--- config.mk ---
export PLATFORM = asap7
export DESIGN_NAME = mem_arbiter
export DESIGN_NICKNAME = d
export VERILOG_FILES = /design/src/rtl/mem_arbiter_pkg.sv /design/src/rtl/mem_timeout_counter.sv /design/src/rtl/mem_arbiter.sv
export SDC_FILE = /design/constraint.sdc
export NUM_CORES = 1
export LEC_CHECK = 0
export ABC_AREA = 1
export BUFFER_PORTS_ARGS = -buffer_cell BUFx2_ASAP7_75t_R
export CAP_MARGIN = 0
export CORE_ASPECT_RATIO = 1.5
export CORE_UTILIZATION = 46
export CORNER = BC
export DETAILED_ROUTE_END_ITERATION = 10
export PLACE_DENSITY = 0.75
export SETUP_SLACK_MARGIN = 10.0
export SLEW_MARGIN = 20
export SYNTH_ARGS = -nofsm -noshare
export SYNTH_HDL_FRONTEND = slang
export SYNTH_SLANG_ARGS = --single-unit
export TNS_END_PERCENT = 10
--- constraint.sdc ---
# times in ps, capacitances in fF
create_clock -name clk -period 210 [get_ports clk]
set_input_delay 31.5 -clock clk [delete_from_list [all_inputs] [get_ports clk]]
set_output_delay 31.5 -clock clk [all_outputs]
set_load 1 [all_outputs]
--- src/rtl/mem_arbiter_pkg.sv ---
// Shared definitions for the memory arbiter and the core that sits in front of it.
package mem_arbiter_pkg;

  // Core pipeline state, kept here so core and arbiter share one definitions file.
  typedef enum logic [1:0] {
    CoreReset,
    CoreFetch,
    CoreExec,
    CoreHalt
  } state_t;

  typedef logic [1:0] arb_state_t;

  localparam arb_state_t ARB_IDLE = 2'd0;
  localparam arb_state_t ARB_BUSY = 2'd1;
  localparam arb_state_t ARB_RESP = 2'd2;

  localparam logic REQ_IF = 1'b0;
  localparam logic REQ_D  = 1'b1;

  // A disabled timeout still needs a legal one-bit counter.
  function automatic int unsigned cnt_width(input int unsigned timeout);
    return (timeout > 0) ? $clog2(timeout) + 1 : 1;
  endfunction

endpackage

--- src/rtl/mem_timeout_counter.sv ---
// Saturating busy-cycle counter; expired_o flags a memory access that has waited too long.
module mem_timeout_counter
  import mem_arbiter_pkg::*;
#(
  parameter int unsigned TIMEOUT = 64
) (
  input  logic clk,
  input  logic reset_n,
  input  logic clear_i,
  input  logic en_i,
  output logic expired_o
);

  localparam int unsigned CntW = cnt_width(TIMEOUT);
  localparam logic [CntW-1:0] CntMax = '1;
  localparam logic [CntW-1:0] CntLimit = CntW'(TIMEOUT);

  logic [CntW-1:0] count_q, count_d;

  always_comb begin
    count_d = count_q;
    if (clear_i) begin
      count_d = '0;
    end else if (en_i && (count_q != CntMax)) begin
      count_d = count_q + 1'b1;
    end
  end

  always_ff @(posedge clk or negedge reset_n) begin
    if (!reset_n) begin
      count_q <= '0;
    end else begin
      count_q <= count_d;
    end
  end

  assign expired_o = (TIMEOUT != 0) && (count_q == CntLimit);

endmodule

--- src/rtl/mem_arbiter.sv ---
// Round-robin arbiter sharing one memory port between instruction fetch and load/store.
module mem_arbiter
  import mem_arbiter_pkg::*;
#(
  parameter int unsigned ADDR_W  = 32,
  parameter int unsigned DATA_W  = 32,
  parameter int unsigned TIMEOUT = 64
) (
  input  logic                clk,
  input  logic                reset_n,
  input  logic                if_req,
  input  logic [ADDR_W-1:0]   if_addr,
  output logic                if_ack,
  output logic                if_err,
  output logic [DATA_W-1:0]   if_rdata,
  input  logic                d_req,
  input  logic                d_we,
  input  logic [ADDR_W-1:0]   d_addr,
  input  logic [DATA_W-1:0]   d_wdata,
  input  logic [DATA_W/8-1:0] d_wstrb,
  output logic                d_ack,
  output logic                d_err,
  output logic [DATA_W-1:0]   d_rdata,
  output logic                mem_req,
  output logic                mem_we,
  output logic [ADDR_W-1:0]   mem_addr,
  output logic [DATA_W-1:0]   mem_wdata,
  output logic [DATA_W/8-1:0] mem_wstrb,
  input  logic                mem_ready,
  input  logic [DATA_W-1:0]   mem_rdata
);

  localparam int unsigned StrbW = DATA_W / 8;

  arb_state_t        state_q, state_d;
  logic              last_grant_q, last_grant_d;
  logic              mem_req_q, mem_req_d;
  logic              mem_we_q, mem_we_d;
  logic [ADDR_W-1:0] mem_addr_q, mem_addr_d;
  logic [DATA_W-1:0] mem_wdata_q, mem_wdata_d;
  logic [StrbW-1:0]  mem_wstrb_q, mem_wstrb_d;
  logic              if_ack_q, if_ack_d;
  logic              if_err_q, if_err_d;
  logic [DATA_W-1:0] if_rdata_q, if_rdata_d;
  logic              d_ack_q, d_ack_d;
  logic              d_err_q, d_err_d;
  logic [DATA_W-1:0] d_rdata_q, d_rdata_d;

  logic pick;
  logic expired;

  // On a tie the requester that did not win last time goes first.
  always_comb begin
    if (if_req && d_req) begin
      pick = (last_grant_q == REQ_IF) ? REQ_D : REQ_IF;
    end else if (d_req) begin
      pick = REQ_D;
    end else begin
      pick = REQ_IF;
    end
  end

  mem_timeout_counter #(
    .TIMEOUT (TIMEOUT)
  ) u_timeout (
    .clk       (clk),
    .reset_n   (reset_n),
    .clear_i   (state_q == ARB_IDLE),
    .en_i      (state_q == ARB_BUSY),
    .expired_o (expired)
  );

  always_comb begin
    state_d      = state_q;
    last_grant_d = last_grant_q;
    mem_req_d    = mem_req_q;
    mem_we_d     = mem_we_q;
    mem_addr_d   = mem_addr_q;
    mem_wdata_d  = mem_wdata_q;
    mem_wstrb_d  = mem_wstrb_q;
    if_ack_d     = 1'b0;
    if_err_d     = 1'b0;
    if_rdata_d   = if_rdata_q;
    d_ack_d      = 1'b0;
    d_err_d      = 1'b0;
    d_rdata_d    = d_rdata_q;

    case (state_q)
      ARB_IDLE: begin
        if (if_req || d_req) begin
          state_d      = ARB_BUSY;
          last_grant_d = pick;
          mem_req_d    = 1'b1;
          if (pick == REQ_D) begin
            mem_we_d    = d_we;
            mem_addr_d  = d_addr;
            mem_wdata_d = d_wdata;
            mem_wstrb_d = d_wstrb;
          end else begin
            mem_we_d    = 1'b0;
            mem_addr_d  = if_addr;
            mem_wdata_d = '0;
            mem_wstrb_d = '0;
          end
        end
      end
      ARB_BUSY: begin
        // A completion in the same cycle as expiry wins over the abort.
        if (mem_ready || expired) begin
          state_d   = ARB_RESP;
          mem_req_d = 1'b0;
          if (last_grant_q == REQ_D) begin
            d_ack_d   = 1'b1;
            d_err_d   = !mem_ready;
            d_rdata_d = mem_ready ? mem_rdata : '0;
          end else begin
            if_ack_d   = 1'b1;
            if_err_d   = !mem_ready;
            if_rdata_d = mem_ready ? mem_rdata : '0;
          end
        end
      end
      ARB_RESP: begin
        state_d = ARB_IDLE;
      end
      default: begin
        state_d   = ARB_IDLE;
        mem_req_d = 1'b0;
      end
    endcase
  end

  always_ff @(posedge clk or negedge reset_n) begin
    if (!reset_n) begin
      state_q      <= ARB_IDLE;
      last_grant_q <= REQ_IF;
      mem_req_q    <= 1'b0;
      mem_we_q     <= 1'b0;
      mem_addr_q   <= '0;
      mem_wdata_q  <= '0;
      mem_wstrb_q  <= '0;
      if_ack_q     <= 1'b0;
      if_err_q     <= 1'b0;
      if_rdata_q   <= '0;
      d_ack_q      <= 1'b0;
      d_err_q      <= 1'b0;
      d_rdata_q    <= '0;
    end else begin
      state_q      <= state_d;
      last_grant_q <= last_grant_d;
      mem_req_q    <= mem_req_d;
      mem_we_q     <= mem_we_d;
      mem_addr_q   <= mem_addr_d;
      mem_wdata_q  <= mem_wdata_d;
      mem_wstrb_q  <= mem_wstrb_d;
      if_ack_q     <= if_ack_d;
      if_err_q     <= if_err_d;
      if_rdata_q   <= if_rdata_d;
      d_ack_q      <= d_ack_d;
      d_err_q      <= d_err_d;
      d_rdata_q    <= d_rdata_d;
    end
  end

  assign if_ack    = if_ack_q;
  assign if_err    = if_err_q;
  assign if_rdata  = if_rdata_q;
  assign d_ack     = d_ack_q;
  assign d_err     = d_err_q;
  assign d_rdata   = d_rdata_q;
  assign mem_req   = mem_req_q;
  assign mem_we    = mem_we_q;
  assign mem_addr  = mem_addr_q;
  assign mem_wdata = mem_wdata_q;
  assign mem_wstrb = mem_wstrb_q;

endmodule

[Word-level counts from Yosys, hierarchy flattened]
Cells that the tools add are included.
Storage, ports and cells
  word-level logic and storage cells: 62
  output and inout bits: 138
  bits of input ports: 138
  register bits: 148
Operators by class
  reductions and logical operators: 12
  eq/ne operators: 6
  add/sub/neg operators: 1
  bitwise gates (word level): 2
  muxes and demuxes: 27
Operators by type and width (count)
  $mux 32: 3
  $mux 1: 17
  $mux 7: 2
  $reduce_and 3->1: 3
  $add 7x1->7 const B: 1
  $eq 7x7->1 const B: 1
  $ne 7x7->1 const B: 1
  $mux 2: 2
  $mux 4: 1
  $ne 2x2->1 const B: 2
  $pmux 2 s2: 1
  $reduce_and 2->1: 2
  $pmux 1 s3: 1
  $eq 2x1->1 const B: 1
  $eq 2x2->1 const B: 1
  $logic_and 1x1->1: 2
  $logic_not 2->1: 1
  $logic_or 1x1->1: 2
  $not 1->1: 2
  $reduce_bool 2->1: 1
  $logic_not 1->1: 1

[Logic depth before layout (Yosys ltp)]
Gate-level depths: netlist of run 1.
  depth after elaboration: 4
  depth in mapped cells: 7
  depth with buffers taken out: 6

[Modules after synthesis]
A second synthesis of run 1 with hierarchy kept.
Second synthesis, totals
  cells, all modules: 907
  area, all modules: 128.260 um^2
By module, submodules not included
  mem_arbiter: cells an instance 855, instances 1, seq. area each 53.450 um^2, area each 121.189 um^2
  mem_timeout_counter: cells an instance 52, instances 1, seq. area each 2.654 um^2, area each 7.071 um^2

[Worst setup path after synthesis of run 1]
OpenSTA, ideal clock, no wires.
  kind: register to register
  from: register state_q[0]
  to: register if_rdata_q[0], in the netlist if_rdata[0]
  required time: 194.7 ps
  stages on the path, launching flop included: 7
  setup slack: 20.3 ps
  data arrival time: 174.4 ps
  clock period less this slack: 189.7 ps
  cells stage by stage: DFFASRHQNx1 -> INVx1 -> NAND2x2 -> BUFx3 -> BUFx2 -> OR4x1 -> OAI21x1
Between the ends
  cells in the longest elaborated chain, start to end: 2
Ends and longest elaborated chain
  start: declaration: RTL line mem_arbiter.sv:35  | arb_state_t state_q, state_d;
  start signal: assignment: RTL line mem_arbiter.sv:149  | state_q <= state_d;
  $eq 2x1->1: RTL line mem_arbiter.sv:88  | case (state_q)
  $reduce_and 3->1 (no line)
  end signal: assignment: RTL line mem_arbiter.sv:158  | if_rdata_q <= if_rdata_d;
  end: declaration: RTL line mem_arbiter.sv:44  | logic [DATA_W-1:0] if_rdata_q, if_rdata_d;
Every way passes these cells.
A chain may end at the register's enable or synchronous reset.

[Final worst setup path of run 1]
  from: register state_q[0]
  to: register if_rdata_q[13], in the netlist if_rdata[13]
The elaborated chain is that of the path after synthesis.

==> results of run 1 <==
-- critical path, stage by stage, from the launching register on --
cell,delay (ps)
DFFASRHQNx1,54
INVx1,23
NAND2x2,18
BUFx4f,33
OR4x1,36
OAI21x1,7
-- metrics by stage --
stage / setup slack, ps / instances / utilization / hold WS (ps)
CTS: 9.73 / 1510 / 0.687 / 0.200
global placement: 11.5 / 1266 / 0.594 / 38.0
detailed placement: 9.34 / 1266 / 0.594 / 38.0
finish: 11.2 / 1519 / 0.690 / 1.80
global route: 5.55 / 1519 / 0.690 / 0.274
floorplan: 20.3 / 879 / - / 14.6
-- final timing paths --
check                                    from  slack (ps)           end
worst max-delay path               state_q[0]          11  if_rdata[13]
worst min register to register   if_rdata[24]          39  if_rdata[24]
worst min-delay path            mem_rdata[13]           2   d_rdata[13]
worst max register to register     state_q[0]          11  if_rdata[13]
min in group asynchronous             reset_n          11  if_rdata[12]
max in group asynchronous             reset_n         156  mem_addr[28]
-- power groups by stage --
stage          Clock, mW  Sequential, mW  Combinational [mW]
2_1_floorplan          0            2.12                1.56
3_3_place_gp           0            2.16                2.33
3_5_place_dp           0            2.17                2.34
4_1_cts             1.11            2.15                2.49
5_1_grt             1.14            2.18                2.66
6_report            1.10            2.15                2.54
-- kinds of logic (layout without fill, tap and decap cells) --
group                  after synthesis  in the layout  share of synthesized area
flip-flops                         148            148                      0.534
other                                1            148                   0.000416
buffers and inverters              267            771                      0.131
AND/OR/NAND/NOR                    137            137                      0.131
AO/OA/AOI/OAI                      179            179                      0.204
-- layout make-up --
type	instances	area [um^2]	area share
Inverter	217	9.54	0.0611
Tap cell	136	3.97	0.0254
Multi-Input combinational cell	316	35.1	0.225
Sequential cell	148	56.1	0.360
Clock inverter	8	0.714	0.00458
Timing Repair Buffer	522	39.3	0.252
Clock buffer	24	4.78	0.0307
Tie cell	148	6.47	0.0415
-- registers in the layout (all words and copies together) (netlist names) --
name               flops
d_ack                  1
if_err                 1
u_timeout.count_q      7
state_q                2
if_rdata              32
mem_req                1
if_ack                 1
mem_wstrb              4
last_grant_q           1
mem_addr              32
d_rdata               32
d_err                  1
mem_wdata             32
mem_we                 1
-- routing by layer --
layer / global-route usage / wire (um) / vias up
M4: 0.0406 / 338 / 167
M5: 0.0418 / 155 / 0
M1: - / - / 3452
M2: 0.257 / 934 / 4971
M7: 0 / 0 / -
M6: 0 / 0 / 0
M3: 0.258 / 1480 / 743
-- timing repair --
item                                    4_1_cts  5_1_grt
endpoints found under the hold margin       163        2
hold buffers                                212        2
gates cloned                                  0        0
gates resized for setup                       2        1
endpoints found under the setup margin       38       95
pin swaps                                     0        2
setup buffers                                 0        7
-- synthesized netlist by cell type, types with 4 or more instances --
cell / number / area share
BUFx2: 36 / 0.025
BUFx6f: 7 / 0.0097
AO21x1: 35 / 0.029
NOR2x1: 41 / 0.034
OAI21x1: 70 / 0.078
DFFASRHQNx1: 148 / 0.53
NAND2x1: 17 / 0.014
AO22x1: 37 / 0.046
AND3x1: 4 / 0.0033
OR4x1: 64 / 0.062
INVx1: 215 / 0.090
OAI22x1: 32 / 0.044
BUFx3: 7 / 0.0058
==> results by group, run 1 <==
STA
  • Fin. max-slew vios: 0
  • Clk_skew: 5.25 ps
  • Final setup fails: 0
  • Worst Tran Pin Value: 143 ps
  • Crit share post-route: 0.947
  • Setup TNS: 0 ps
  • RSZ-0062 raised after global routing: true
  • Fmax: 5030 MHz
  • Crit path time final: 199 ps
  • Final Hold Viols: 0
  • Rel. slew slack: 0.553

Logic synthesis
  • Mapped cell area: 105 um^2
  • #FFs+latches synth: 148
  • Async S/R FF share, synth: 1.00
  • Main synth FF type: DFFASRHQNx1
  • Post-Synthesis Cells: 732
  • Sequential-to-total area share from yosys stat: 0.534
  • Yosys Warn Count: 1
  • Synth cell types: 24
  • Mapped Avg Cell Area: 0.144 um^2

Routing
  • Vias per cell: 6.14
  • Final ANT Viol Nets: 0
  • Vias: 9333
  • WL final: 2910 um
  • First-pass DRT Iterations: 4
  • Drt first-iter violations: 302
  • Post-DR wirelength/cell: 1.92 um
  • DRC viols: 0

Power and ir drop
  • Pwr Density: 37100 nW/um^2
  • Max VDD drop: 10.1 mV
  • Psw: 2.14 mW
  • Clock network fraction of total power: 0.189
  • Power Internal: 3.65 mW
  • Net Sw Frac: 0.369
  • Part of the power in registers: 0.372
  • Pwr Total: 5.78 mW
  • Lkg Pwr: 67.5 nW
  • Comb pwr share: 0.439

Finish
  • Most frequent cells in the layout: BUFx2, INVx1, DFFASRHQNx1, TIEHIx1, OAI21x1
  • Commonest non-fill, non-tap cell in the layout: BUFx2
  • Nets: 1508
  • Fillers: 1059
  • Area growth, synth to finish: 48.5%
  • Inserted Diodes: 0
  • Post-route cell area: 156 um^2
  • Share of layout cells above drive strength 1: 0.409

Critical path
  • CP Max Fanout: 38
  • CP required: 257 ps
  • CP Launch Type: register
  • CP Capture Type: register
  • WS Path Type: register to register
  • Reg2reg path depth: 5
  • WP data arrival: 245 ps

CTS
  • H-tree Lvls: 4
  • Clock Path Buffers: 2
  • Total CTS buffers: 17
  • Clk slew on worst S/H paths: 15 ps
  • Worst-skew pair later-pin latency: 64 ps
  • CTS tree: built
  • Root Driver: BUFx4
  • CTS Sinks: 148

Hold path
  • Worst hold path type: input pin to register
  • Hold depth: 5

Global route
  • GRT overflow: 0
  • First-pass GRT wire length: 4560 um
  • GR Util All Layers: 0.122
  • Largest net degree at the start of global routing: 67
  • Vias in the first global route: 8860

Status
  • Status: finished clean

Flow run
  • Maximum Capacitance Violations: 0

Floorplanning
  • Initial Utilization: 0.465
  • Die width: 14.3 um
  • I/O pin total: 276
  • Total core area: 226 um^2
  • Die Ht: 20.5 um
  • # rows: 68
  • Die area: 294 um^2

Placement
  • Final RePlAce weighted congestion: 0.589
  • Post-DP HPWL: 1860 um
  • Area after DPL: 134 um^2
  • Port bufs: 275
Power figures use the tool's default switching activity.
==> inputs of run 2 (changes only) <==
- CORE_ASPECT_RATIO: 1.5 -> 2
==> results by group, run 2 (synthesis gave the netlist of run 1 again) <==
Finish
  • FF/Latch Area: 56.1 um^2
  • Fillers: 1055
  • Cell Count, Final, Fillers Out: 1541
  • Multi-input logic area: 35.1 um^2
  • Area growth, synth to finish: 48.3%
  • Commonest non-fill, non-tap cell in the layout: BUFx2
  • Nets: 1511
  • Share of layout cells above drive strength 1: 0.409
  • Inserted Diodes: 0
  • Most frequent cells in the layout: BUFx2, INVx1, DFFASRHQNx1, TIEHIx1, OAI21x1

Placement
  • Final RePlAce weighted congestion: 0.576
  • Placed insts: 1288
  • Post-DP HPWL: 2010 um
  • Port bufs: 275
  • Setup WS pre-CTS: 19.9 ps

Hold path
  • Hold Crit Endpoint: if_rdata[17]
  • Worst hold path type: input pin to register
  • Hold depth: 5
  • Min-Delay Startpoint: mem_rdata[17]

Routing
  • Post-DR wirelength/cell: 1.89 um
  • Vias: 9302
  • Vias per cell: 6.04
  • DRC viols: 0
  • Final ANT Viol Nets: 0
  • First-pass DRT Iterations: 4
  • WL final: 2920 um
  • Drt first-iter violations: 162

Floorplanning
  • Die area: 296 um^2
  • Die width: 12.7 um
  • # rows: 78
  • Die Ht: 23.4 um
  • I/O pin total: 276
  • Initial Utilization: 0.469
  • Total core area: 224 um^2

Critical path
  • CP Capture Type: register
  • Worst reg2reg setup slack: 13 ps
  • WP data arrival: 244 ps
  • CP Max Fanout: 34
  • CP required: 258 ps
  • Reg2reg path depth: 6
  • Worst r2r dst: if_rdata[20]
  • CP Launch Type: register
  • WS Path Type: register to register
  • Reg2Reg Launch Point: u_timeout.count_q[1]

Flow run
  • Maximum Capacitance Violations: 0

STA
  • Final setup fails: 0
  • Crit path time final: 197 ps
  • Final Hold Viols: 0
  • Setup TNS: 0 ps
  • Fmax: 5090 MHz
  • Clk_skew: 4.05 ps
  • Rel. slew slack: 0.650
  • Crit share post-route: 0.936
  • Fin. max-slew vios: 0
  • Min Hold Slack: 2.88 ps
  • RSZ-0062 raised after global routing: true
  • Final setup margin: 13.5 ps
  • Worst Tran Pin Value: 112 ps

CTS
  • Clock Path Buffers: 2
  • CTS Sinks: 148
  • Worst-skew pair later-pin latency: 63 ps
  • Total CTS buffers: 17
  • H-tree Lvls: 4
  • Root Driver: BUFx4
  • CTS tree: built
  • Clk slew on worst S/H paths: 12 ps

Status
  • Status: finished clean

Power and ir drop
  • Power Internal: 3.62 mW
  • Psw: 2.16 mW
  • Max VDD drop: 17.1 mV
  • Pwr Total: 5.78 mW
  • Lkg Pwr: 66.5 nW
  • Net Sw Frac: 0.374
  • Part of the power in registers: 0.371
  • Clock network fraction of total power: 0.170
  • Pwr Density: 37100 nW/um^2
  • Comb pwr share: 0.459

Global route
  • GRT overflow: 0
  • Largest net degree at the start of global routing: 43
  • Vias in the first global route: 8952
  • GR Util All Layers: 0.119
  • First-pass GRT wire length: 4580 um
run 2: power by group through the flow:
stage	sequential [mW]	combinational, mW	clock, mW
finish	2.15	2.65	0.984
global route	2.17	2.78	1.03
CTS	2.14	2.60	0.992
detailed placement	2.16	2.36	0
global placement	2.16	2.34	0
floorplan	2.12	1.56	0
run 2: layout make-up:
type	instances	share of cell area
tie cells	148	0.0415
inverters	217	0.0613
clock inverters	10	0.00571
well taps	156	0.0292
flip-flops and latches	148	0.360
repair buffers	525	0.252
multi-input cells	316	0.225
clock buffers	21	0.0252
run 2: what timing repair did:
item,4_1_cts,5_1_grt
setup buffers,0,4
setup endpoints to repair,0,31
hold buffers,210,8
endpoints found under the hold margin,163,8
gates resized for setup,0,2
run 2: worst max path at each step:
stage | slack [ps] | end | depth (start not counted) | from
2_1_floorplan | 20 | if_rdata[0] | 6 | state_q[0]
3_3_place_gp | 23 | if_rdata[8] | 6 | u_timeout.count_q[1]
3_5_place_dp | 20 | if_rdata[20] | 6 | u_timeout.count_q[1]
4_1_cts | 15 | mem_wdata[30] | 6 | state_q[1]
5_1_grt | 10 | if_rdata[20] | 6 | u_timeout.count_q[1]
6_report | 13 | if_rdata[20] | 6 | u_timeout.count_q[1]
run 2: metrics by stage:
stage / util / cell area [um^2]
6_report: 0.696 / 156
5_1_grt: 0.696 / 156
4_1_cts: 0.691 / 155
3_5_place_dp: 0.601 / 135
3_3_place_gp: 0.601 / 135
2_1_floorplan: - / 111
run 2: worst max-delay path: stages, from the launching register on:
cell,delay [ps]
DFFASRHQNx1,49
NAND2x1,17
NOR2x1,13
AOI21x1,31
NOR3x2,14
BUFx6f,28
OAI21x1,16
run 2: routing by layer:
metal / GRT usage / part of all wire / wire, um / vias up
M2: 0.240 / 0.31 / 906 / 4917
M3: 0.257 / 0.53 / 1560 / 772
M6: 0 / 0 / 0 / 0
M7: 0 / 0 / 0 / -
M1: - / - / - / 3457
M5: 0.0433 / 0.048 / 140 / 0
M4: 0.0411 / 0.11 / 312 / 156
==> inputs of run 3 (changes only) <==
- PLACE_DENSITY: 0.75 -> 0.73
- SYNTH_HIERARCHICAL: default -> 1
- SYNTH_MINIMUM_KEEP_SIZE: default -> 0
==> results by group, run 3 <==
Status
  • Status: finished with violations
  • Failing checks: negative setup slack

Hold path
  • Hold depth: 4
  • Worst hold path type: input pin to register
  • Min-Delay Startpoint: mem_rdata[3]

Placement
  • Area after DPL: 160 um^2
  • Placed insts: 1498
  • Final RePlAce weighted congestion: 0.566
  • Post-DP HPWL: 2190 um
  • Port bufs: 275

STA
  • Crit path time final: 223 ps
  • Crit share post-route: 1.06
  • Rel. slew slack: 0.164
  • Fmax: 4470 MHz
  • Final setup margin: -13.5 ps
  • Final Hold Viols: 0
  • Clk_skew: 4.43 ps
  • Worst Tran Pin Value: 268 ps
  • Final setup fails: 22
  • Fin. max-slew vios: 0
  • RSZ-0062 raised after global routing: true
  • Setup TNS: -160 ps

Critical path
  • WP data arrival: 274 ps
  • CP required: 261 ps
  • WS Path Type: register to register
  • Crit path from: last_grant_q
  • CP Launch Type: register
  • CP Max Fanout: 65
  • Reg2reg path depth: 4
  • CP Capture Type: register
  • Reg2Reg Launch Point: last_grant_q

Finish
  • Commonest non-fill, non-tap cell in the layout: BUFx2
  • Nets: 1659
  • Share of layout cells above drive strength 1: 0.425
  • Inserted Diodes: 0
  • Cell Count, Final, Fillers Out: 1708
  • Most frequent cells in the layout: BUFx2, INVx1, OAI21x1
  • Post-route cell area: 182 um^2
  • Area growth, synth to finish: 41.5%

Logic synthesis
  • Async S/R FF share, synth: 1.00
  • Yosys top cell area share: 0.437
  • Main synth FF type: DFFASRHQNx1
  • Synth top area cells: DFFASRHQNx1, OAI21x1, NAND2x1
  • Yosys Warn Count: 33
  • Post-Synthesis Cells: 907
  • Most common cell in the netlist: INVx1
  • Mapped cell area: 128 um^2
  • Area leader, netlist: DFFASRHQNx1
  • Synth top cells by count: INVx1, OAI21x1, DFFASRHQNx1
  • #FFs+latches synth: 148
  • Sequential-to-total area share from yosys stat: 0.437
  • Mapped Avg Cell Area: 0.141 um^2
  • Synth cell types: 26

Global route
  • Vias in the first global route: 9623
  • GRT overflow: 0
  • First-pass GRT wire length: 4770 um
  • Largest net degree at the start of global routing: 66
  • GR Util All Layers: 0.105

Routing
  • DRT M2 WL: 934 um
  • Post-DR wirelength/cell: 1.75 um
  • Vias: 9796
  • WL final: 2980 um
  • First-pass DRT Iterations: 4
  • Vias per cell: 5.74
  • DRC viols: 0
  • Drt first-iter violations: 148
  • Final ANT Viol Nets: 0
  • M3 wire len: 1560 um
  • DR WL M4: 366 um

Power and ir drop
  • Pwr Total: 6.86 mW
  • Max VDD drop: 11.0 mV
  • Pwr Density: 37800 nW/um^2
  • Lkg Pwr: 92.0 nW

CTS
  • Total CTS buffers: 17
  • Clk slew on worst S/H paths: 10 ps
  • H-tree Lvls: 4
  • Clock Path Buffers: 2
  • CTS Sinks: 148
  • Root Driver: BUFx8
  • CTS tree: built
  • Worst-skew pair later-pin latency: 59 ps

Floorplanning
  • Die area: 354 um^2
  • Initial Utilization: 0.464
  • I/O pin total: 276
  • Die Ht: 25.6 um
  • Die width: 13.8 um
  • Total core area: 277 um^2
  • # rows: 87

Flow run
  • Maximum Capacitance Violations: 0
==> run 3: changes by cell type in the layout (fill, tap and decap cells not counted), moves of 14 or more <==
cell     previous run  this run
AND2x2              3        68
AO21x1             34         1
AO22x1             37         0
BUFx10             17         0
BUFx16f             0        16
BUFx2             494       449
BUFx6f              6        20
NAND2x1            17       145
NAND3x1             1        34
NAND3x2             0        31
NOR2x1             41         7
OAI21x1            70       169
OAI22x1            32         0
OR4x1              64         0
==> run 3: path summary, 6_finish.rpt <==
kind                       slack (ps)             to
setup / recovery                  -13    d_rdata[20]
hold / removal                      2    if_rdata[3]
setup reg to reg                  -13    d_rdata[20]
hold reg to reg                    39        mem_req
max in group asynchronous         170  mem_wdata[16]
min in group asynchronous           5  mem_wdata[14]
==> run 3: where the power goes <==
| part | leakage (nW) | switching [mW] | total [mW] | internal, mW |
|---|---|---|---|---|
| Clock | 7.16 | 0.503 | 1.43 | 0.926 |
| Sequential | 16.2 | 0.168 | 1.89 | 1.73 |
| Combinational | 68.6 | 2.13 | 3.53 | 1.41 |
==> run 3: repair_timing <==
item                                    CTS  global route
hold buffers                            172             2
endpoints found under the setup margin   51            74
setup buffers                             2             2
endpoints found under the hold margin    90             2
pin swaps                                 0            25
resized for setup                         1            18
==> run 3: cell families (layout without fill, tap and decap cells) <==
logic type | count (synthesis) | in the layout | share of synthesized area
XOR/XNOR | 1 | 1 | 0.00125
AO/OA/AOI/OAI | 178 | 178 | 0.162
flip-flops | 148 | 148 | 0.437
buffers and inverters | 276 | 757 | 0.119
other | 2 | 148 | 0.000682
AND/OR/NAND/NOR | 302 | 302 | 0.280
==> run 3: stage by stage <==
step / hold slack [ps] / util / worst slack (ps)
global route: 0.438 / 0.656 / -12.4
CTS: 0.889 / 0.652 / 5.60
global placement: 38.6 / 0.578 / 5.49
detailed placement: 39.4 / 0.578 / 5.38
finish: 2.02 / 0.656 / -13.5
floorplan: 14.6 / - / 3.41
==> run 3: critical path, stage by stage (launching register included) <==
cell         delay [ps]
DFFASRHQNx1          50
INVx3                 9
BUFx6f               22
NAND3x1              49
NAND2x1              10
==> run 3: metal layers <==
metal	part of all wire	GRT usage	vias up
M1	-	-	3755
M2	0.31	0.196	5308
M3	0.52	0.227	598
M4	0.12	0.0593	135
M5	0.040	0.0331	0
M6	0	0	0
M7	0	0	-
==> run 3: cell type report <==
type / instances / area [um^2]
fillers: 1311 / 95.0
multi-input cells: 481 / 57.0
flip-flops and latches: 148 / 56.1
repair buffers: 502 / 39.2
inverters: 223 / 9.90
clock buffers: 24 / 6.66
tie cells: 148 / 6.47
well taps: 174 / 5.07
clock inverters: 8 / 1.12
